### config.mk
export PLATFORM = ihp-sg13g2
export DESIGN_NAME = fetch_stage
export DESIGN_NICKNAME = d
export VERILOG_FILES = /design/src/rtl/riscv_pkg.sv /design/src/rtl/fetch_stage_pc_gen.sv /design/src/rtl/fetch_stage.sv
export SDC_FILE = /design/constraint.sdc
export NUM_CORES = 1
export LEC_CHECK = 0
export ABC_AREA = 0
export ABC_CLOCK_PERIOD_IN_PS = 7800
export CELL_PAD_IN_SITES_DETAIL_PLACEMENT = 0
export CELL_PAD_IN_SITES_GLOBAL_PLACEMENT = 1
export CORE_UTILIZATION = 40
export CTS_BUF_LIST = sg13g2_buf_4
export CTS_CLUSTER_DIAMETER = 100
export DETAILED_ROUTE_END_ITERATION = 16
export DONT_BUFFER_PORTS = 1
export PLACE_DENSITY = 0.72
export SYNTH_ARGS = -nofsm -noshare
export SYNTH_HDL_FRONTEND = slang
export SYNTH_HIERARCHICAL = 1
export SYNTH_SLANG_ARGS = --single-unit
### constraint.sdc
create_clock -name clk -period 7.8 [get_ports clk]
set_input_delay 0.39 -clock clk [delete_from_list [all_inputs] [get_ports clk]]
set_output_delay 0.39 -clock clk [all_outputs]
set_load 0.01 [all_outputs]
### src/rtl/riscv_pkg.sv
// Shared RV32 definitions for the front end: word width, the canonical NOP
// and the fetch fault-cause codes.
package riscv_pkg;

    localparam int          XLEN      = 32;
    localparam logic [31:0] NOP_INSTR = 32'h0000_0013;

    typedef enum logic [1:0] {
        FAULT_NONE     = 2'b00,
        FAULT_RANGE    = 2'b01,
        FAULT_MISALIGN = 2'b10
    } fault_e;

endpackage

### src/rtl/fetch_stage_pc_gen.sv
// Next-PC selection for the fetch stage (redirect / sequential / hold) plus the
// alignment and range classification of the current PC. MISALIGN_TRAP_EN selects trapping.
module pc_gen
    import riscv_pkg::*;
#(
    parameter int IMEM_WORDS = 128
) (
    input  logic [XLEN-1:0] pc_i,
    input  logic            redirect_valid_i,
    input  logic [XLEN-1:0] redirect_pc_i,
    input  logic            load_i,
    output logic [XLEN-1:0] pc_next_o,
    output fault_e          fault_o
);

    localparam logic [XLEN:0] PC_LIMIT = (XLEN+1)'(IMEM_WORDS) * (XLEN+1)'(4);

    logic [XLEN-1:0] target_pc;
    logic            out_of_range;

    assign out_of_range = ({1'b0, pc_i} >= PC_LIMIT);

`ifdef MISALIGN_TRAP_EN
    // Keep the raw target so the next load can flag it; misalignment outranks range.
    assign target_pc = redirect_pc_i;

    always_comb begin
        fault_o = FAULT_NONE;
        if (pc_i[1:0] != 2'b00) begin
            fault_o = FAULT_MISALIGN;
        end else if (out_of_range) begin
            fault_o = FAULT_RANGE;
        end
    end
`else
    assign target_pc = redirect_pc_i & ~(XLEN'(3));

    always_comb begin
        fault_o = FAULT_NONE;
        if (out_of_range) begin
            fault_o = FAULT_RANGE;
        end
    end
`endif

    // A faulting PC never advances, so repeated loads re-report the same fault.
    always_comb begin
        pc_next_o = pc_i;
        if (redirect_valid_i) begin
            pc_next_o = target_pc;
        end else if (load_i && fault_o == FAULT_NONE) begin
            pc_next_o = pc_i + XLEN'(4);
        end
    end

endmodule

### src/rtl/fetch_stage.sv
// Instruction fetch stage: PC register, IF/ID pipeline register with valid/ready
// handoff to decode, and accepted-entry counter. Optional macro: MISALIGN_TRAP_EN.
module fetch_stage
    import riscv_pkg::*;
#(
    parameter logic [31:0] RESET_PC   = 32'h0000_0000,
    parameter int          IMEM_WORDS = 128,
    parameter logic [31:0] NOP_INSTR  = riscv_pkg::NOP_INSTR
) (
    input  logic        clk,
    input  logic        reset,
    input  logic        fetch_en,
    input  logic        redirect_valid,
    input  logic [31:0] redirect_pc,
    output logic [31:0] imem_pc,
    input  logic [31:0] imem_rdata,
    output logic        if_valid,
    input  logic        id_ready,
    output logic [31:0] if_pc,
    output logic [31:0] if_instr,
    output logic [1:0]  if_fault_cause,
    output logic [31:0] fetch_count
);

    logic [XLEN-1:0] pc_q, pc_d;
    logic            if_valid_q, if_valid_d;
    logic [31:0]     if_pc_q, if_pc_d;
    logic [31:0]     if_instr_q, if_instr_d;
    fault_e          cause_q, cause_d;
    logic [31:0]     count_q, count_d;

    logic            accept;
    logic            load;
    fault_e          load_fault;

    assign accept = if_valid_q & id_ready;
    assign load   = !redirect_valid & fetch_en & (!if_valid_q | id_ready);

    pc_gen #(
        .IMEM_WORDS (IMEM_WORDS)
    ) u_pc_gen (
        .pc_i             (pc_q),
        .redirect_valid_i (redirect_valid),
        .redirect_pc_i    (redirect_pc),
        .load_i           (load),
        .pc_next_o        (pc_d),
        .fault_o          (load_fault)
    );

    always_comb begin
        if_valid_d = if_valid_q;
        if_pc_d    = if_pc_q;
        if_instr_d = if_instr_q;
        cause_d    = cause_q;
        // Acceptance is counted even when a redirect flushes the entry this cycle.
        count_d    = count_q + {31'b0, accept};

        if (redirect_valid) begin
            if_valid_d = 1'b0;
            if_instr_d = NOP_INSTR;
            cause_d    = FAULT_NONE;
        end else if (load) begin
            if_valid_d = 1'b1;
            if_pc_d    = pc_q;
            cause_d    = load_fault;
            if_instr_d = (load_fault == FAULT_NONE) ? imem_rdata : NOP_INSTR;
        end else if (accept) begin
            if_valid_d = 1'b0;
        end
    end

    always_ff @(posedge clk or posedge reset) begin
        if (reset) begin
            pc_q       <= RESET_PC;
            if_valid_q <= 1'b0;
            if_pc_q    <= '0;
            if_instr_q <= NOP_INSTR;
            cause_q    <= FAULT_NONE;
            count_q    <= '0;
        end else begin
            pc_q       <= pc_d;
            if_valid_q <= if_valid_d;
            if_pc_q    <= if_pc_d;
            if_instr_q <= if_instr_d;
            cause_q    <= cause_d;
            count_q    <= count_d;
        end
    end

    assign imem_pc        = pc_q;
    assign if_valid       = if_valid_q;
    assign if_pc          = if_pc_q;
    assign if_instr       = if_instr_q;
    assign if_fault_cause = cause_q;
    assign fetch_count    = count_q;

endmodule
### ihp-sg13g2_excerpts/config.mk
# Some lines of ihp-sg13g2/config.mk
# The design's config.mk overrides what is set with ?=.
export DONT_USE_CELLS += \
sg13g2_lgcp_1 \
sg13g2_sighold \
sg13g2_slgcp_1 \
sg13g2_dfrbp_2
export MIN_ROUTING_LAYER    ?= Metal2
export MAX_ROUTING_LAYER    ?= Metal5
### ihp-sg13g2_excerpts/tech.lef
# Some lines of ihp-sg13g2/lef/sg13g2_tech.lef
LAYER Metal2
  TYPE ROUTING ;
  DIRECTION VERTICAL ;
  PITCH 0.48 ;
  WIDTH 0.20 ;
END Metal2
LAYER Metal3
  TYPE ROUTING ;
  DIRECTION HORIZONTAL ;
  PITCH 0.42 ;
  WIDTH 0.20 ;
END Metal3
LAYER Metal4
  TYPE ROUTING ;
  DIRECTION VERTICAL ;
  PITCH 0.48 ;
  WIDTH 0.20 ;
END Metal4
LAYER Metal5
  TYPE ROUTING ;
  DIRECTION HORIZONTAL ;
  PITCH 0.42 ;
  WIDTH 0.20 ;
END Metal5
# Some lines of ihp-sg13g2/lef/sg13g2_stdcell.lef
SITE CoreSite
  CLASS CORE ;
  SIZE 0.48 BY 3.78 ;
END CoreSite
### ihp-sg13g2_excerpts/setRC.tcl
# Some lines of ihp-sg13g2/setRC.tcl
# kohm/um and pF/um, for estimates until the routed wires are extracted.
set_layer_rc -layer Metal2 -resistance 2.53519E-03 -capacitance 1.69121E-04
set_layer_rc -layer Metal3 -resistance 1.54329E-03 -capacitance 1.82832E-04
set_layer_rc -layer Metal4 -resistance 6.31424E-04 -capacitance 1.66454E-04
set_layer_rc -layer Metal5 -resistance 6.84051E-04 -capacitance 8.57431E-05
set_wire_rc -signal -resistance 2.07259E-03 -capacitance 1.73072E-04
set_wire_rc -clock -resistance 2.48603E-03 -capacitance 1.44812E-04
### ihp-sg13g2_excerpts/cells.lib
/* Excerpt of the cell library that the flow read, with its values unchanged. Cells: for some kinds
   of gate, the type with the most instances after synthesis (run 1). It also covers part of the
   worst setup path after synthesis (run 1). Some of that path's arcs have their delay table, with
   only the index points near the path's slews and loads. Everything else is left out. */
/* ihp-sg13g2/lib/sg13g2_stdcell_typ_1p20V_25C.lib */
library (sg13g2_stdcell_typ_1p20V_25C) {
  delay_model : table_lookup;
  capacitive_load_unit (1,pf);
  leakage_power_unit : "1pW";
  time_unit : "1ns";
  voltage_unit : "1V";
  input_threshold_pct_fall : 50;
  input_threshold_pct_rise : 50;
  nom_temperature : 25;
  nom_voltage : 1.2;
  output_threshold_pct_fall : 50;
  output_threshold_pct_rise : 50;
  slew_lower_threshold_pct_fall : 20;
  slew_lower_threshold_pct_rise : 20;
  slew_upper_threshold_pct_fall : 80;
  slew_upper_threshold_pct_rise : 80;
  operating_conditions (sg13g2_stdcell_typ_1p20V_25C) {
    process : 1;
    temperature : 25;
    voltage : 1.2;
  }
  lu_table_template (TIMING_DELAY_7x7ds1) {
    variable_1 : input_net_transition;
    variable_2 : total_output_net_capacitance;
  }
  cell (sg13g2_and4_1) {
    area : 14.5152;
    pin (X) {
      direction : "output";
      function : "(A*B*C*D)";
      timing () {
        related_pin : "A";
        timing_sense : positive_unate;
        timing_type : combinational;
        cell_rise (TIMING_DELAY_7x7ds1) {
          index_1 ("0.0966, 0.174, 0.3294, 0.6408");
          index_2 ("0.001, 0.0234, 0.039");
          values ( \
            "0.14386, 0.227413, 0.2729", \
            "0.168425, 0.252895, 0.298685", \
            "0.205512, 0.291996, 0.338017", \
            "0.258575, 0.351427, 0.397371" \
          );
        }
      }
    }
    pin (A) {
      direction : "input";
      capacitance : 0.00236977;
      rise_capacitance : 0.0023564;
      fall_capacitance : 0.00238314;
    }
    pin (B) {
      direction : "input";
      capacitance : 0.00249579;
      rise_capacitance : 0.00253026;
      fall_capacitance : 0.00246131;
    }
    pin (C) {
      direction : "input";
      capacitance : 0.00249119;
      rise_capacitance : 0.00253497;
      fall_capacitance : 0.00244741;
    }
    pin (D) {
      direction : "input";
      capacitance : 0.00249915;
      rise_capacitance : 0.00255237;
      fall_capacitance : 0.00244592;
    }
  }
  cell (sg13g2_buf_1) {
    area : 7.2576;
    pin (X) {
      direction : "output";
      function : "A";
      timing () {
        related_pin : "A";
        timing_sense : positive_unate;
        timing_type : combinational;
        cell_rise (TIMING_DELAY_7x7ds1) {
          index_1 ("0.0186, 0.0966, 0.174, 0.3294");
          index_2 ("0.001, 0.0234, 0.039, 0.0648, 0.108");
          values ( \
            "0.0497009, 0.115315, 0.158891, 0.230819, 0.350969", \
            "0.0829743, 0.149228, 0.192875, 0.26469, 0.385024", \
            "0.103788, 0.170779, 0.214343, 0.286279, 0.406452", \
            "0.132908, 0.202704, 0.246186, 0.317797, 0.437829" \
          );
        }
      }
    }
    pin (A) {
      direction : "input";
      capacitance : 0.00226339;
      rise_capacitance : 0.00229273;
      fall_capacitance : 0.00223405;
    }
  }
  cell (sg13g2_dfrbpq_1) {
    area : 48.9888;
    cell_leakage_power : 510.516;
    pin (Q) {
      direction : "output";
      function : "IQ";
    }
    pin (CLK) {
      direction : "input";
      capacitance : 0.00276968;
      rise_capacitance : 0.00296935;
      fall_capacitance : 0.00253673;
    }
    pin (D) {
      direction : "input";
      capacitance : 0.00141962;
      rise_capacitance : 0.00140953;
      fall_capacitance : 0.00142972;
    }
    pin (RESET_B) {
      direction : "input";
      capacitance : 0.00508666;
      rise_capacitance : 0.00509659;
      fall_capacitance : 0.00507838;
    }
    ff (IQ,IQN) {
      clear : "RESET_B'";
      clocked_on : "CLK";
      next_state : "D";
    }
  }
  cell (sg13g2_inv_1) {
    area : 5.4432;
    cell_leakage_power : 63.0032;
    pin (Y) {
      direction : "output";
      function : "!(A)";
      timing () {
        related_pin : "A";
        timing_sense : negative_unate;
        timing_type : combinational;
        cell_fall (TIMING_DELAY_7x7ds1) {
          index_1 ("0.0186, 0.0966");
          index_2 ("0.001, 0.0234, 0.039");
          values ( \
            "0.0198838, 0.0721482, 0.106608", \
            "0.0396842, 0.11785, 0.155482" \
          );
        }
      }
    }
    pin (A) {
      direction : "input";
      capacitance : 0.00286745;
      rise_capacitance : 0.0029192;
      fall_capacitance : 0.00281571;
    }
  }
  cell (sg13g2_mux2_1) {
    area : 18.144;
    cell_leakage_power : 246.339;
    pin (X) {
      direction : "output";
      function : "(!S*A0)+(S*A1)";
    }
    pin (A0) {
      direction : "input";
      capacitance : 0.00278055;
      rise_capacitance : 0.00282301;
      fall_capacitance : 0.00273808;
    }
    pin (A1) {
      direction : "input";
      capacitance : 0.00288461;
      rise_capacitance : 0.0029269;
      fall_capacitance : 0.00284232;
    }
    pin (S) {
      direction : "input";
      capacitance : 0.00505031;
      rise_capacitance : 0.00509659;
      fall_capacitance : 0.00500403;
    }
  }
  cell (sg13g2_nand2_1) {
    area : 7.2576;
    cell_leakage_power : 81.2456;
    pin (Y) {
      direction : "output";
      function : "!(A*B)";
    }
    pin (A) {
      direction : "input";
      capacitance : 0.00288593;
      rise_capacitance : 0.00292764;
      fall_capacitance : 0.00284422;
    }
    pin (B) {
      direction : "input";
      capacitance : 0.00297812;
      rise_capacitance : 0.00309603;
      fall_capacitance : 0.0028602;
    }
  }
  cell (sg13g2_nand3_1) {
    area : 9.072;
    pin (Y) {
      direction : "output";
      function : "!(A*B*C)";
      timing () {
        related_pin : "C";
        timing_sense : negative_unate;
        timing_type : combinational;
        cell_rise (TIMING_DELAY_7x7ds1) {
          index_1 ("0.0186, 0.0966");
          index_2 ("0.001, 0.0234");
          values ( \
            "0.0313866, 0.0958941", \
            "0.0617536, 0.139592" \
          );
        }
      }
    }
    pin (A) {
      direction : "input";
      capacitance : 0.00287977;
      rise_capacitance : 0.00291574;
      fall_capacitance : 0.0028438;
    }
    pin (B) {
      direction : "input";
      capacitance : 0.00300949;
      rise_capacitance : 0.00311491;
      fall_capacitance : 0.00290407;
    }
    pin (C) {
      direction : "input";
      capacitance : 0.00297917;
      rise_capacitance : 0.00310025;
      fall_capacitance : 0.00285809;
    }
  }
  cell (sg13g2_nand4_1) {
    area : 10.8864;
    pin (Y) {
      direction : "output";
      function : "!(A*B*C*D)";
      timing () {
        related_pin : "C";
        timing_sense : negative_unate;
        timing_type : combinational;
        cell_fall (TIMING_DELAY_7x7ds1) {
          index_1 ("0.0186, 0.0966");
          index_2 ("0.001, 0.0234, 0.039");
          values ( \
            "0.0791897, 0.257114, 0.379621", \
            "0.10484, 0.287102, 0.410026" \
          );
        }
      }
    }
    pin (A) {
      direction : "input";
      capacitance : 0.00287103;
      rise_capacitance : 0.00290247;
      fall_capacitance : 0.00283958;
    }
    pin (B) {
      direction : "input";
      capacitance : 0.00301034;
      rise_capacitance : 0.00310698;
      fall_capacitance : 0.00291369;
    }
    pin (C) {
      direction : "input";
      capacitance : 0.00302907;
      rise_capacitance : 0.00313842;
      fall_capacitance : 0.00291972;
    }
    pin (D) {
      direction : "input";
      capacitance : 0.00299934;
      rise_capacitance : 0.00312127;
      fall_capacitance : 0.00287742;
    }
  }
  cell (sg13g2_nor3_1) {
    area : 9.072;
    pin (Y) {
      direction : "output";
      function : "!(A+B+C)";
      timing () {
        related_pin : "B";
        timing_sense : negative_unate;
        timing_type : combinational;
        cell_rise (TIMING_DELAY_7x7ds1) {
          index_1 ("0.0186, 0.0966, 0.174");
          index_2 ("0.001, 0.0234");
          values ( \
            "0.0713288, 0.270165", \
            "0.0964829, 0.298894", \
            "0.112423, 0.325133" \
          );
        }
      }
    }
    pin (A) {
      direction : "input";
      capacitance : 0.00301098;
      rise_capacitance : 0.00297013;
      fall_capacitance : 0.00305182;
    }
    pin (B) {
      direction : "input";
      capacitance : 0.00302226;
      rise_capacitance : 0.00301265;
      fall_capacitance : 0.00303188;
    }
    pin (C) {
      direction : "input";
      capacitance : 0.00289876;
      rise_capacitance : 0.00297618;
      fall_capacitance : 0.00282134;
    }
  }
  cell (sg13g2_o21ai_1) {
    area : 9.072;
    cell_leakage_power : 126.64;
    pin (Y) {
      direction : "output";
      function : "!((A1+A2)*B1)";
    }
    pin (A1) {
      direction : "input";
      capacitance : 0.00337155;
      rise_capacitance : 0.00346418;
      fall_capacitance : 0.00327892;
    }
    pin (A2) {
      direction : "input";
      capacitance : 0.0033406;
      rise_capacitance : 0.00352754;
      fall_capacitance : 0.00315366;
    }
    pin (B1) {
      direction : "input";
      capacitance : 0.00320963;
      rise_capacitance : 0.00329962;
      fall_capacitance : 0.00311964;
    }
  }
  cell (sg13g2_or4_1) {
    area : 14.5152;
    pin (X) {
      direction : "output";
      function : "(A+B+C+D)";
      timing () {
        related_pin : "D";
        timing_sense : positive_unate;
        timing_type : combinational;
        cell_fall (TIMING_DELAY_7x7ds1) {
          index_1 ("0.174, 0.3294");
          index_2 ("0.001, 0.0234");
          values ( \
            "0.190548, 0.278023", \
            "0.228767, 0.317814" \
          );
        }
      }
    }
    pin (A) {
      direction : "input";
      capacitance : 0.00258785;
      rise_capacitance : 0.00260102;
      fall_capacitance : 0.00257468;
    }
    pin (B) {
      direction : "input";
      capacitance : 0.00249715;
      rise_capacitance : 0.00253225;
      fall_capacitance : 0.00246206;
    }
    pin (C) {
      direction : "input";
      capacitance : 0.00246439;
      rise_capacitance : 0.00251537;
      fall_capacitance : 0.00241342;
    }
    pin (D) {
      direction : "input";
      capacitance : 0.00238229;
      rise_capacitance : 0.00248657;
      fall_capacitance : 0.00227801;
    }
  }
}
# Word level (Yosys, flattened, before mapping)
# Index checks and enable logic that the tools add are counted.
# W data, S select, Z words.
[totals] reg_bits=131
[classes] add_sub_neg=2 n_lt_le_gt_ge=1 muxes=11 n_bitwise=5 reduce_logical=8
[op_table] cell="$mux W32" count=5
[op_table] cell="$add A32 B1 Y32" count=1
[op_table] cell="$add A32 B3 Y32 const B" count=1
[op_table] cell="$ge A32 B10 Y1 const B" count=1
[op_table] cell="$mux W1" count=4
[op_table] cell="$mux W2" count=2
[op_table] cell="$reduce_bool A2 Y1" count=2
[op_table] cell="$and A1 B1 Y1" count=3
[op_table] cell="$reduce_bool A3 Y1" count=1
[op_table] cell="$logic_not A1 Y1" count=2
[op_table] cell="$logic_not A2 Y1" count=1
[op_table] cell="$reduce_and A2 Y1" count=1
[op_table] cell="$logic_and A1 B1 Y1" count=1
[op_table] cell="$not A1 Y1" count=1
[op_table] cell="$or A1 B1 Y1" count=1

# Depth between registers and ports, before layout
# Gate-level depths: netlist (run 1).
[logic_depth] ltp_word=6 mapped_depth=8 depth_no_buf=6

# Cells and area by module
# The synthesis (run 1) kept the hierarchy.
[modules_own_cells] mod="fetch_stage" n_inst=1 cells_per_inst=376 area_per_inst_um2=8977.6 seq_area_each_um2=6417.5
[modules_own_cells] mod="pc_gen" n_inst=1 cells_per_inst=99 area_per_inst_um2=1159.2 seq_area_each_um2=0.0

# Least setup slack after synthesis (run 1)
# OpenSTA, ideal clock, no wires.
[synth_path] path_type="input -> register" startpoint="in fetch_en" endpoint="reg pc_q[7], in the netlist imem_pc[7]" arrival_time_ns=1.551 required_ns=7.681 path_slack_ns=6.130 path_stages=8 path_cell_list="inv_1 > nor3_1 > buf_1 > buf_1 > and4_1 > nand4_1 > or4_1 > nand3_1"
[synth_via] elab_chain_len=4
[synth_rtl] element="start, declared" line_no="fetch_stage.sv:12" text="input logic fetch_en,"
[synth_rtl] element="$and A1 B1 Y1 (2 in series)" line_no="fetch_stage.sv:37" text="assign load = !redirect_valid & fetch_en & (!if_valid_q | id_ready);"
[synth_rtl] element="$logic_and A1 B1 Y1" line_no="fetch_stage_pc_gen.sv:51" text="end else if (load_i && fault_o == FAULT_NONE) begin"
[synth_rtl] element="$reduce_bool A2 Y1 (no line)"
[synth_rtl] element="end signal, assigned" line_no="fetch_stage.sv:81" text="pc_q <= pc_d;"
[synth_rtl] element="end, declared" line_no="fetch_stage.sv:25" text="logic [XLEN-1:0] pc_q, pc_d;"
# No other way between the ends.
# A chain may end at the register's enable or synchronous reset.

# Worst setup path in the final report (run 1)
[layout_path] startpoint="reg if_valid_q, in the netlist if_valid" endpoint="reg if_instr_q[9], in the netlist if_instr[9]"
[layout_via] elab_chain_len=4
[layout_rtl] element="start, declared" line_no="fetch_stage.sv:26" text="logic if_valid_q, if_valid_d;"
[layout_rtl] element="start signal, assigned" line_no="fetch_stage.sv:82" text="if_valid_q <= if_valid_d;"
[layout_rtl] element="$logic_not A1 Y1" line_no="fetch_stage.sv:37"
[layout_rtl] element="$or A1 B1 Y1" line_no="fetch_stage.sv:37"
[layout_rtl] element="$and A1 B1 Y1" line_no="fetch_stage.sv:37"
[layout_rtl] element="$reduce_bool A2 Y1 (no line)"
[layout_rtl] element="end signal, assigned" line_no="fetch_stage.sv:84" text="if_instr_q <= if_instr_d;"
[layout_rtl] element="end, declared" line_no="fetch_stage.sv:28" text="logic [31:0] if_instr_q, if_instr_d;"
# No other way between the ends.

# Cells and area after synthesis (run 1), for the excerpt's cell types
[synth_cells_by_type] cell_type="dfrbpq_1" count=131 total_area_um2=6417.5
[synth_cells_by_type] cell_type="mux2_1" count=55 total_area_um2=997.9
[synth_cells_by_type] cell_type="nand2_1" count=46 total_area_um2=333.8
[synth_cells_by_type] cell_type="inv_1" count=41 total_area_um2=223.2
[synth_cells_by_type] cell_type="o21ai_1" count=38 total_area_um2=344.7
[synth_cells_by_type] cell_type="buf_1" count=19 total_area_um2=137.9
[synth_cells_by_type] cell_type="nand4_1" count=17 total_area_um2=185.1
[synth_cells_by_type] cell_type="nand3_1" count=17 total_area_um2=154.2
[synth_cells_by_type] cell_type="nor3_1" count=11 total_area_um2=99.8
[synth_cells_by_type] cell_type="and4_1" count=9 total_area_um2=130.6
[synth_cells_by_type] cell_type="or4_1" count=4 total_area_um2=58.1
[synth_cells_by_type] cell_type="other types (18)" count=87 total_area_um2=1053.9
[synth_cells_by_type] cell_type="all cells" count=475 total_area_um2=10136.8

# Slew, load and delay along the worst setup path after synthesis (run 1)
# OpenSTA, ideal clock, no wires.
[synth_launch] path_type="input -> register" input_arrival_ns=0.3900
[synth_arcs] cell_type="inv_1" arc="A->Y" edges="rise->fall" input_slew_ns=0.0000 fanout=2 load_cap_pF=0.0061 cell_delay_ns=0.0256
[synth_arcs] cell_type="nor3_1" arc="B->Y" edges="fall->rise" input_slew_ns=0.0216 fanout=1 load_cap_pF=0.0023 cell_delay_ns=0.0838
[synth_arcs] cell_type="buf_1" arc="A->X" edges="rise->rise" input_slew_ns=0.0697 fanout=9 load_cap_pF=0.0353 cell_delay_ns=0.1708
[synth_arcs] cell_type="buf_1" arc="A->X" edges="rise->rise" input_slew_ns=0.1518 fanout=14 load_cap_pF=0.0557 cell_delay_ns=0.2548
[synth_arcs] cell_type="and4_1" arc="A->X" edges="rise->rise" input_slew_ns=0.2344 fanout=1 load_cap_pF=0.0031 cell_delay_ns=0.1910
[synth_arcs] cell_type="nand4_1" arc="C->Y" edges="rise->fall" input_slew_ns=0.0444 fanout=5 load_cap_pF=0.0136 cell_delay_ns=0.1886
[synth_arcs] cell_type="or4_1" arc="D->X" edges="fall->fall" input_slew_ns=0.1992 fanout=1 load_cap_pF=0.0029 cell_delay_ns=0.2040
[synth_arcs] cell_type="nand3_1" arc="C->Y" edges="fall->rise" input_slew_ns=0.0440 fanout=1 load_cap_pF=0.0014 cell_delay_ns=0.0425
[synth_capture] arrival_time_ns=1.5510 required_ns=7.6808 path_slack_ns=6.1298

==> impl_metrics.env, run 1 <==
export IMPL_endpoint_kind="flip-flop"
export IMPL_drv_fanout=1
export IMPL_cts_resized=0
export IMPL_setup_tns_ps=0
export IMPL_vias=3640
export IMPL_syn_inst=475
export IMPL_hold_end="if_valid"
export IMPL_maxCapViolCount=0
export IMPL_rows=41
export IMPL_synth_cell_types=29
export IMPL_final_hold_viol_count=0
export IMPL_status="complete, but fails checks"
export IMPL_antenna_found_initial=0
export IMPL_grt_pass1_wl_um=30400
export IMPL_diodes=0
export IMPL_cts_buffers=49
export IMPL_cts_hold_fix_buffers=0
export IMPL_seq_area_frac_synth_pct=63.3
export IMPL_syn_area_per_cell_um2=21.3
export IMPL_start_kind="flip-flop"
export IMPL_timing_rr_end="if_instr[9]"
export IMPL_ys_ff_latch=131
export IMPL_violations="max-fanout violations"
export IMPL_synth_ff_type="dfrbpq_1"
export IMPL_synthTopCellsByCount="dfrbpq_1, mux2_1, nand2_1, inv_1, o21ai_1"
export IMPL_initial_core_util_pct=41.2
export IMPL_instances_no_fill=542
export IMPL_io_buffers=0
export IMPL_rsz0062_at_grt="no"
export IMPL_worst_slew_pin_slew_ps=731
export IMPL_boundaryPins=200
export IMPL_hold_depth=1
export IMPL_die_w_um=194
export IMPL_dp_hpwl_um=15900
export IMPL_overflow=0
export IMPL_drc_errors=0
export IMPL_grt_pass1_vias=3882
export IMPL_yosysMostFrequentCell="dfrbpq_1"
export IMPL_slowest_stage="nor3_1"
export IMPL_slew_viol_final=0
export IMPL_setup_viol=0
export IMPL_critPathMaxStageDelay_ps=560
export IMPL_relSlewSlack_pct=70.9
export IMPL_yosys_area_top_type="dfrbpq_1"
export IMPL_layout_drive_gt1_share_pct=10.1
export IMPL_tritoncts="built"
export IMPL_path_common_cell="buf_1"
export IMPL_insertion_delay_ps=400
export IMPL_fin_skew_ps=12.9
export IMPL_r2r_start="if_valid"
export IMPL_crit_buf_inv=3
export IMPL_r2r_slack_ps=5640
export IMPL_cts_sinks=131
export IMPL_path_clk_slew_ps=40
export IMPL_dieArea_um2=37700
export IMPL_dp_cells=490
export IMPL_grt_start_max_net_pins=52
export IMPL_drt_initial_drc_count=191
export IMPL_dr_pass1_iters=4
export IMPL_critPathMaxFanout=8
export IMPL_cp_top_family="simple AND/OR/NAND/NOR gates"
export IMPL_power_density_nw_per_um2=137
export IMPL_n_tap_cell=0
export IMPL_netlist_area_um2=10100
export IMPL_grt_usage_pct=7.30
export IMPL_synth_top_area_share_pct=63.3
export IMPL_hold_slack_ps=51.4
export IMPL_min_period_ps=2160
export IMPL_hold_class="primary input to flip-flop"
export IMPL_die_h_um=194
export IMPL_critPathKind="flip-flop to flip-flop"
export IMPL_vias_per_cell=6.72
export IMPL_rr_worst_depth=7
export IMPL_fmax_mhz=463
export IMPL_leakagePower_nw=909
export IMPL_clock_path_buffers=3
export IMPL_cp_required_ps=8050
export IMPL_areaGrowthSynthToFinish_pct=8.14
export IMPL_antenna_left=0
export IMPL_ir_drop_mv=0.849
export IMPL_wirelength_um=20500
export IMPL_yosysWarnings=4
export IMPL_cts_setup_buffers=0
export IMPL_hp_start="redirect_valid"
export IMPL_fin_crit_sh_pct=27.7
export IMPL_netlist_top_cells_area="dfrbpq_1, mux2_1, o21ai_1"
export IMPL_cts_root_buf="buf_4"
export IMPL_htreeDepth=5
export IMPL_layout_nets=610
export IMPL_cp_cell_sequence="nor2b_1 > nor3_1 > nand2_1 > buf_1 > buf_1 > buf_1 > o21ai_1"
export IMPL_gp_congestion=0.580
export IMPL_coreArea_um2=24600
export IMPL_arrival_ps=2410
export IMPL_nFillCells=1437
export IMPL_routedWlPerCell_um=37.9
export IMPL_syn_nets=544
worst max-delay path by stage:
stage	startpoint	to	slack, ps	depth (start not counted)
after global routing	if_valid	if_instr[9]	5420	7
after CTS	if_valid	if_instr[9]	5590	7
final	if_valid	if_instr[9]	5640	7
after global placement	fetch_en	if_instr[17]	5630	7
after detailed placement	redirect_valid	if_instr[10]	5540	6
after floorplan	reset	fetch_count[0]	4960	1
cell type report:
type / count / area [um^2] / share of cell area, %
Tie cell: 1 / 7.26 / 0.0662
Timing Repair Buffer: 37 / 269 / 2.45
Sequential cell: 131 / 6420 / 58.5
Multi-Input combinational cell: 280 / 3320 / 30.3
Inverter: 41 / 223 / 2.04
Clock buffer: 49 / 711 / 6.49
Clock inverter: 3 / 16.3 / 0.149
per-stage QoR:
stage | utilization, % | worst slack, ps | cell area (um^2) | total power (W)
2_1_floorplan | - | 4960 | 10100 | 0.00109
3_3_place_gp | 41.6 | 5630 | 10200 | 0.00111
3_5_place_dp | 41.6 | 5540 | 10200 | 0.00111
4_1_cts | 44.5 | 5590 | 11000 | 0.00152
5_1_grt | 44.5 | 5420 | 11000 | 0.00156
6_report | 44.5 | 5640 | 11000 | 0.00151
sequential cells by signal (all words and copies together) (netlist names):
register,cells
imem_pc,32
if_instr,32
if_pc,32
fetch_count,32
if_fault_cause,2
if_valid,1
logic make-up (layout without fill, tap and decap cells):
group	Yosys count	in the layout	share of synthesized area [%]
xor gates and xnor gates	32	32	4.58
buffers and inverters	63	130	3.88
AOI/OAI and AO/OA	48	48	4.42
muxes	55	55	9.84
and+or+nand+nor	145	145	13.9
DFF	131	131	63.3
other	1	1	0.0716
worst register-to-register path, stage delays in order, from the launching register on:
cell      delay, ps
dfrbpq_1        260
nor2b_1         110
nor3_1          560
nand2_1         420
buf_1           220
buf_1           150
buf_1           170
o21ai_1         120
per-layer routing:
layer	routed length (um)	track usage, %	share of wire (%)	up-vias
Metal1	-	-	-	1869
Metal2	10700	17.4	52	1724
Metal3	9550	12.1	46	47
Metal4	254	0.154	1.2	0
Metal5	0	0	0	-
where the power goes:
| group | switching, W | internal, W | total (W) |
|---|---|---|---|
| Combinational | 0.0000261 | 0.0000375 | 0.0000636 |
| Clock | 0.000175 | 0.000230 | 0.000405 |
| Sequential | 0.0000593 | 0.000979 | 0.00104 |
cell usage in the layout, fill, tap and decap left out, types with 8 or more instances in the layout:
cell / Yosys / layout
buf_4: 1 / 49
o21ai_1: 38 / 38
buf_1: 19 / 37
xor2_1: 9 / 9
dfrbpq_1: 131 / 131
and4_1: 9 / 9
nand3_1: 17 / 17
xnor2_1: 23 / 23
inv_1: 41 / 44
nand4_1: 17 / 17
mux2_1: 55 / 55
nand2_1: 46 / 46
nor2b_1: 8 / 8
nor3_1: 11 / 11
Note: power is estimated with default switching activity, not from simulation.
==> run 2: changes to the inputs <==
--- a/config.mk
+++ b/config.mk
@@ -6,7 +6,7 @@
 export NUM_CORES = 1
 export LEC_CHECK = 0
 export ABC_AREA = 0
-export ABC_CLOCK_PERIOD_IN_PS = 7800
+export ABC_CLOCK_PERIOD_IN_PS = 1800
 export CELL_PAD_IN_SITES_DETAIL_PLACEMENT = 0
 export CELL_PAD_IN_SITES_GLOBAL_PLACEMENT = 1
 export CORE_UTILIZATION = 40
@@ -14,7 +14,7 @@
 export CTS_CLUSTER_DIAMETER = 100
 export DETAILED_ROUTE_END_ITERATION = 16
 export DONT_BUFFER_PORTS = 1
-export PLACE_DENSITY = 0.72
+export PLACE_DENSITY = 0.75
 export SYNTH_ARGS = -nofsm -noshare
 export SYNTH_HDL_FRONTEND = slang
 export SYNTH_HIERARCHICAL = 1
==> constraint.sdc (replaced) <==
create_clock -name clk -period 1.8 [get_ports clk]
set_input_delay 0.09 -clock clk [delete_from_list [all_inputs] [get_ports clk]]
set_output_delay 0.09 -clock clk [all_outputs]
set_load 0.01 [all_outputs]
==> run 2 against run 1 <==
Effect of this change: the run still ends with max-fanout violations unresolved; sequential share of layout area is 6.0 points lower; utilization is 5.0 points higher; first-iteration DRC count is 24% lower; sequential cell count stayed put; register-to-register slack worse by 5400 ps; clock skew is 1.7 ps lower; die area stayed put; global-route usage is 0.49 points higher; cell count is 15% higher; total power grew to 4.4 times the previous value; combinational power grew to 6.2 times the previous value.
==> impl_metrics.env, run 2 (synthesized netlist as in run 1, its figures left out) <==
export IMPL_path_clk_slew_ps=40
export IMPL_layout_common_cells="dfrbpq_1, dlygate4sd3_1, mux2_1"
export IMPL_diodes=0
export IMPL_grt_pass1_wl_um=32300
export IMPL_fin_skew_ps=11.2
export IMPL_cts_sinks=131
export IMPL_r2r_slack_ps=230
export IMPL_dieArea_um2=37700
export IMPL_critPathMaxStageDelay_ps=290
export IMPL_grt_pass1_vias=4132
export IMPL_ff_latch_area_um2=6420
export IMPL_power_density_nw_per_um2=543
export IMPL_antenna_left=0
export IMPL_wirelength_um=22100
export IMPL_place_ws_ps=122
export IMPL_boundaryPins=200
export IMPL_ir_drop_mv=7.63
export IMPL_io_buffers=0
export IMPL_cp_required_ps=2060
export IMPL_metal3_length_um=10000
export IMPL_cts_setup_buffers=0
export IMPL_cts_buffers=49
export IMPL_areaGrowthSynthToFinish_pct=20.4
export IMPL_multiInputGateArea_um2=3330
export IMPL_fin_crit_sh_pct=87.0
export IMPL_leakagePower_nw=863
export IMPL_mostFrequentLayoutCell="dfrbpq_1"
export IMPL_worst_slack_ps=234
export IMPL_fin_area_um2=12200
export IMPL_cts_root_buf="buf_4"
export IMPL_cp_cell_sequence="nor3_1 > and4_1 > nand2_1 > nor2_1 > nand2_1 > buf_4 > buf_4 > o21ai_1"
export IMPL_insertion_delay_ps=390
export IMPL_final_hold_viol_count=0
export IMPL_rows=41
export IMPL_maxCapViolCount=0
export IMPL_critPathKind="flip-flop to flip-flop"
export IMPL_arrival_ps=1820
export IMPL_n_tap_cell=0
export IMPL_drc_errors=0
export IMPL_grt_start_max_net_pins=48
export IMPL_drv_fanout=1
export IMPL_critPathMaxFanout=8
export IMPL_slowest_stage="and4_1"
export IMPL_min_period_ps=1570
export IMPL_wl_metal4_um=261
export IMPL_placed_area_um2=10300
export IMPL_nFillCells=1325
export IMPL_endpoint_kind="flip-flop"
export IMPL_start_kind="flip-flop"
export IMPL_htreeDepth=5
export IMPL_status="complete, but fails checks"
export IMPL_grt_usage_pct=7.78
export IMPL_drt_initial_drc_count=146
export IMPL_clock_path_buffers=3
export IMPL_layout_nets=694
export IMPL_die_w_um=194
export IMPL_violations="max-fanout violations"
export IMPL_gp_congestion=0.583
export IMPL_initial_core_util_pct=41.2
export IMPL_relSlewSlack_pct=85.6
export IMPL_vias_per_cell=6.34
export IMPL_dr_pass1_iters=4
export IMPL_hold_class="primary input to asynchronous set/reset pin"
export IMPL_worst_slew_pin_slew_ps=362
export IMPL_rsz0062_at_grt="no"
export IMPL_vias=3966
export IMPL_die_h_um=194
export IMPL_fmax_mhz=638
export IMPL_routedWlPerCell_um=35.3
export IMPL_overflow=0
export IMPL_dp_hpwl_um=16200
export IMPL_tritoncts="built"
export IMPL_setup_viol=0
export IMPL_metal2_length_um=11800
export IMPL_slew_viol_final=0
export IMPL_setup_tns_ps=0
export IMPL_layout_drive_gt1_share_pct=9.90
export IMPL_antenna_found_initial=0
export IMPL_coreArea_um2=24600
[run 2: cell count changes in the layout (fill, tap and decap cells not counted), moves of 2 or more]
cell and delta:
buf_1 +13, buf_4 +2, buf_2 +3, dlygate4sd3_1 +66
[run 2: layout make-up]
cell class	count	share of cell area [%]
multi-input cells	280	27.3
flip-flops and latches	131	52.6
clock inverters	3	0.134
inverters	41	1.84
clock buffers	49	5.83
repair buffers	121	12.3
tie cells	1	0.0595
[run 2: per-layer routing]
metal	global-route usage, %	share of wire [%]	up-vias
Metal4	0	1.2	0
Metal3	12.7	45	45
Metal2	19.0	53	1879
Metal5	0	0	-
Metal1	-	-	2042
[run 2: path summary, 6_finish.rpt]
path | startpoint | depth (start not counted) | to
setup / recovery | imem_pc[17] | 8 | if_instr[7]
hold / removal | reset | 2 | fetch_count[1]
setup reg to reg | imem_pc[17] | 8 | if_instr[7]
hold reg to reg | if_instr[1] | 2 | if_instr[1]
max in group asynchronous | reset | 3 | fetch_count[20]
min in group clk | fetch_en | 3 | if_instr[16]
[run 2: worst max-delay path: cells and delay by family, from the launching register on]
kind            cells  cell delay [ps]
compound gates      1               80
buf+inv             2              260
flops               1              230
simple gates        5              860
[run 2: timing repair]
action                     CTS  global route
gates resized for setup      0             1
hold endpoints to repair    72             0
setup endpoints to repair    0            11
hold buffers                66             0
[run 2: power breakdown]
| group | switching, W | internal [W] |
|---|---|---|
| clock network | 0.000737 | 0.000995 |
| registers | 0.000261 | 0.00424 |
| logic | 0.000149 | 0.000245 |
[run 2: metrics by stage]
step	cells	hold WS (ps)	util (%)	total power, W
floorplan	475	143	-	0.00469
global placement	500	178	41.9	0.00482
detailed placement	500	185	41.9	0.00484
CTS	618	45.3	49.3	0.00668
global route	626	31.4	49.6	0.00689
finish	626	44.6	49.6	0.00663
==> run 3: changes to the inputs <==
--- a/config.mk
+++ b/config.mk
@@ -12,9 +12,10 @@
 export CORE_UTILIZATION = 40
 export CTS_BUF_LIST = sg13g2_buf_4
 export CTS_CLUSTER_DIAMETER = 100
+export CTS_CLUSTER_SIZE = 8
 export DETAILED_ROUTE_END_ITERATION = 16
 export DONT_BUFFER_PORTS = 1
-export PLACE_DENSITY = 0.75
+export PLACE_DENSITY = 0.73
 export SYNTH_ARGS = -nofsm -noshare
 export SYNTH_HDL_FRONTEND = slang
 export SYNTH_HIERARCHICAL = 1
==> run 3 against run 2 <==
Effect of this change: clock power about the same; total power is 0.18% higher; the flow still finishes with violations (max-fanout violations); first-iteration DRC count increased by 19%; critical path type unchanged; cell area fell by 0.12%; die area stayed put; cell count down 0.32%; largest power group unchanged; fmax down 0.95%; worst hold slack got worse by 3.9 ps; critical endpoint is now if_instr[31].
==> impl_metrics.env, run 3 (synthesized netlist as in run 1, its figures left out) <==
export IMPL_dp_hpwl_um=15800
export IMPL_fmax_mhz=632
export IMPL_ir_drop_mv=3.85
export IMPL_min_period_ps=1580
export IMPL_place_ws_ps=78.0
export IMPL_diodes=0
export IMPL_die_h_um=194
export IMPL_clock_path_buffers=3
export IMPL_io_buffers=0
export IMPL_slowest_stage="and4_1"
export IMPL_grt_pass1_wl_um=32100
export IMPL_n_tap_cell=0
export IMPL_antenna_left=0
export IMPL_mostFrequentLayoutCell="dfrbpq_1"
export IMPL_routedWlPerCell_um=35.5
export IMPL_maxCapViolCount=0
export IMPL_instances_no_fill=624
export IMPL_tritoncts="built"
export IMPL_drc_errors=0
export IMPL_arrival_ps=1830
export IMPL_ff_latch_area_um2=6420
export IMPL_initial_core_util_pct=41.2
export IMPL_nFillCells=1322
export IMPL_cts_buffers=49
export IMPL_multiInputGateArea_um2=3340
export IMPL_drt_initial_drc_count=174
export IMPL_die_w_um=194
export IMPL_critPathKind="flip-flop to flip-flop"
export IMPL_cp_top_family="simple AND/OR/NAND/NOR gates"
export IMPL_grt_usage_pct=7.68
export IMPL_worst_slack_ps=219
export IMPL_layout_common_cells="dfrbpq_1, dlygate4sd3_1, mux2_1"
export IMPL_insertion_delay_ps=390
export IMPL_slew_viol_final=0
export IMPL_critPathMaxFanout=8
export IMPL_cts_sinks=131
export IMPL_gp_congestion=0.587
export IMPL_start_kind="flip-flop"
export IMPL_grt_pass1_vias=4109
export IMPL_fin_skew_ps=12.8
export IMPL_cp_required_ps=2050
export IMPL_grt_start_max_net_pins=49
export IMPL_power_density_nw_per_um2=545
export IMPL_antenna_found_initial=0
export IMPL_relSlewSlack_pct=83.4
export IMPL_areaGrowthSynthToFinish_pct=20.2
export IMPL_overflow=0
export IMPL_cts_setup_buffers=0
export IMPL_endpoint_kind="flip-flop"
export IMPL_violations="max-fanout violations"
export IMPL_vias=3989
export IMPL_cp_cell_sequence="nor4_1 > and4_1 > nand2_1 > nor2_1 > nand2_1 > buf_1 > buf_1 > o21ai_1"
export IMPL_final_hold_viol_count=0
export IMPL_worst_slew_pin_slew_ps=416
export IMPL_critPathMaxStageDelay_ps=280
export IMPL_rsz0062_at_grt="no"
export IMPL_dr_pass1_iters=4
export IMPL_wirelength_um=22100
export IMPL_fin_crit_sh_pct=87.9
export IMPL_leakagePower_nw=864
export IMPL_cts_root_buf="buf_4"
export IMPL_setup_viol=0
export IMPL_vias_per_cell=6.39
export IMPL_status="complete, but fails checks"
export IMPL_setup_tns_ps=0
export IMPL_path_clk_slew_ps=40
export IMPL_hold_class="primary input to asynchronous set/reset pin"
export IMPL_htreeDepth=5
export IMPL_boundaryPins=200
export IMPL_drv_fanout=1
export IMPL_dp_cells=498
export IMPL_layout_nets=692
export IMPL_layout_drive_gt1_share_pct=9.94
export IMPL_dieArea_um2=37700
export IMPL_rows=41
export IMPL_coreArea_um2=24600
export IMPL_crit_buf_inv=2
run 3: changes by cell type in the layout (fill, tap and decap cells not counted), sizes merged:
cell	previous run	this run
buf	104	102
run 3: final cells by class:
class	instances	area share, %
clock buffers	49	5.84
clock inverters	3	0.134
inverters	41	1.85
multi-input cells	280	27.4
flip-flops and latches	131	52.6
tie cells	1	0.0595
repair buffers	119	12.1
run 3: final timing paths:
check | from | to | slack, ps | cells after the start
setup / recovery | imem_pc[12] | if_instr[31] | 220 | 8
hold / removal | reset | if_instr[7] | 40 | 2
setup reg to reg | imem_pc[12] | if_instr[31] | 220 | 8
hold reg to reg | if_instr[1] | if_instr[1] | 290 | 2
max in group asynchronous | reset | if_pc[20] | 1240 | 4
min in group clk | fetch_en | if_instr[14] | 80 | 3
run 3: metrics by stage:
stage          power [W]  utilization (%)  area (um^2)  hold slack (ps)
2_1_floorplan    0.00469                -        10100              143
3_3_place_gp     0.00482             41.9        10300              174
3_5_place_dp     0.00483             41.9        10300              174
4_1_cts          0.00668             49.2        12100             32.5
5_1_grt          0.00690             49.5        12200             20.1
6_report         0.00664             49.5        12200             40.7
run 3: routing by layer:
metal   GRT usage (%)  routed length (um)
Metal2           19.2               11800
Metal3           12.1                9840
Metal4          0.142                 514
Metal5              0                   0
run 3: timing repair:
action / in CTS / in global routing
hold endpoints to repair: 71 / 0
gates resized for setup: 0 / 2
hold buffers: 66 / 0
endpoints found under the setup margin: 0 / 15
run 3: power by group:
group          total [W]  switching (W)  internal (W)
logic           0.000390       0.000145      0.000245
registers        0.00450       0.000260       0.00424
clock network    0.00175       0.000755      0.000995
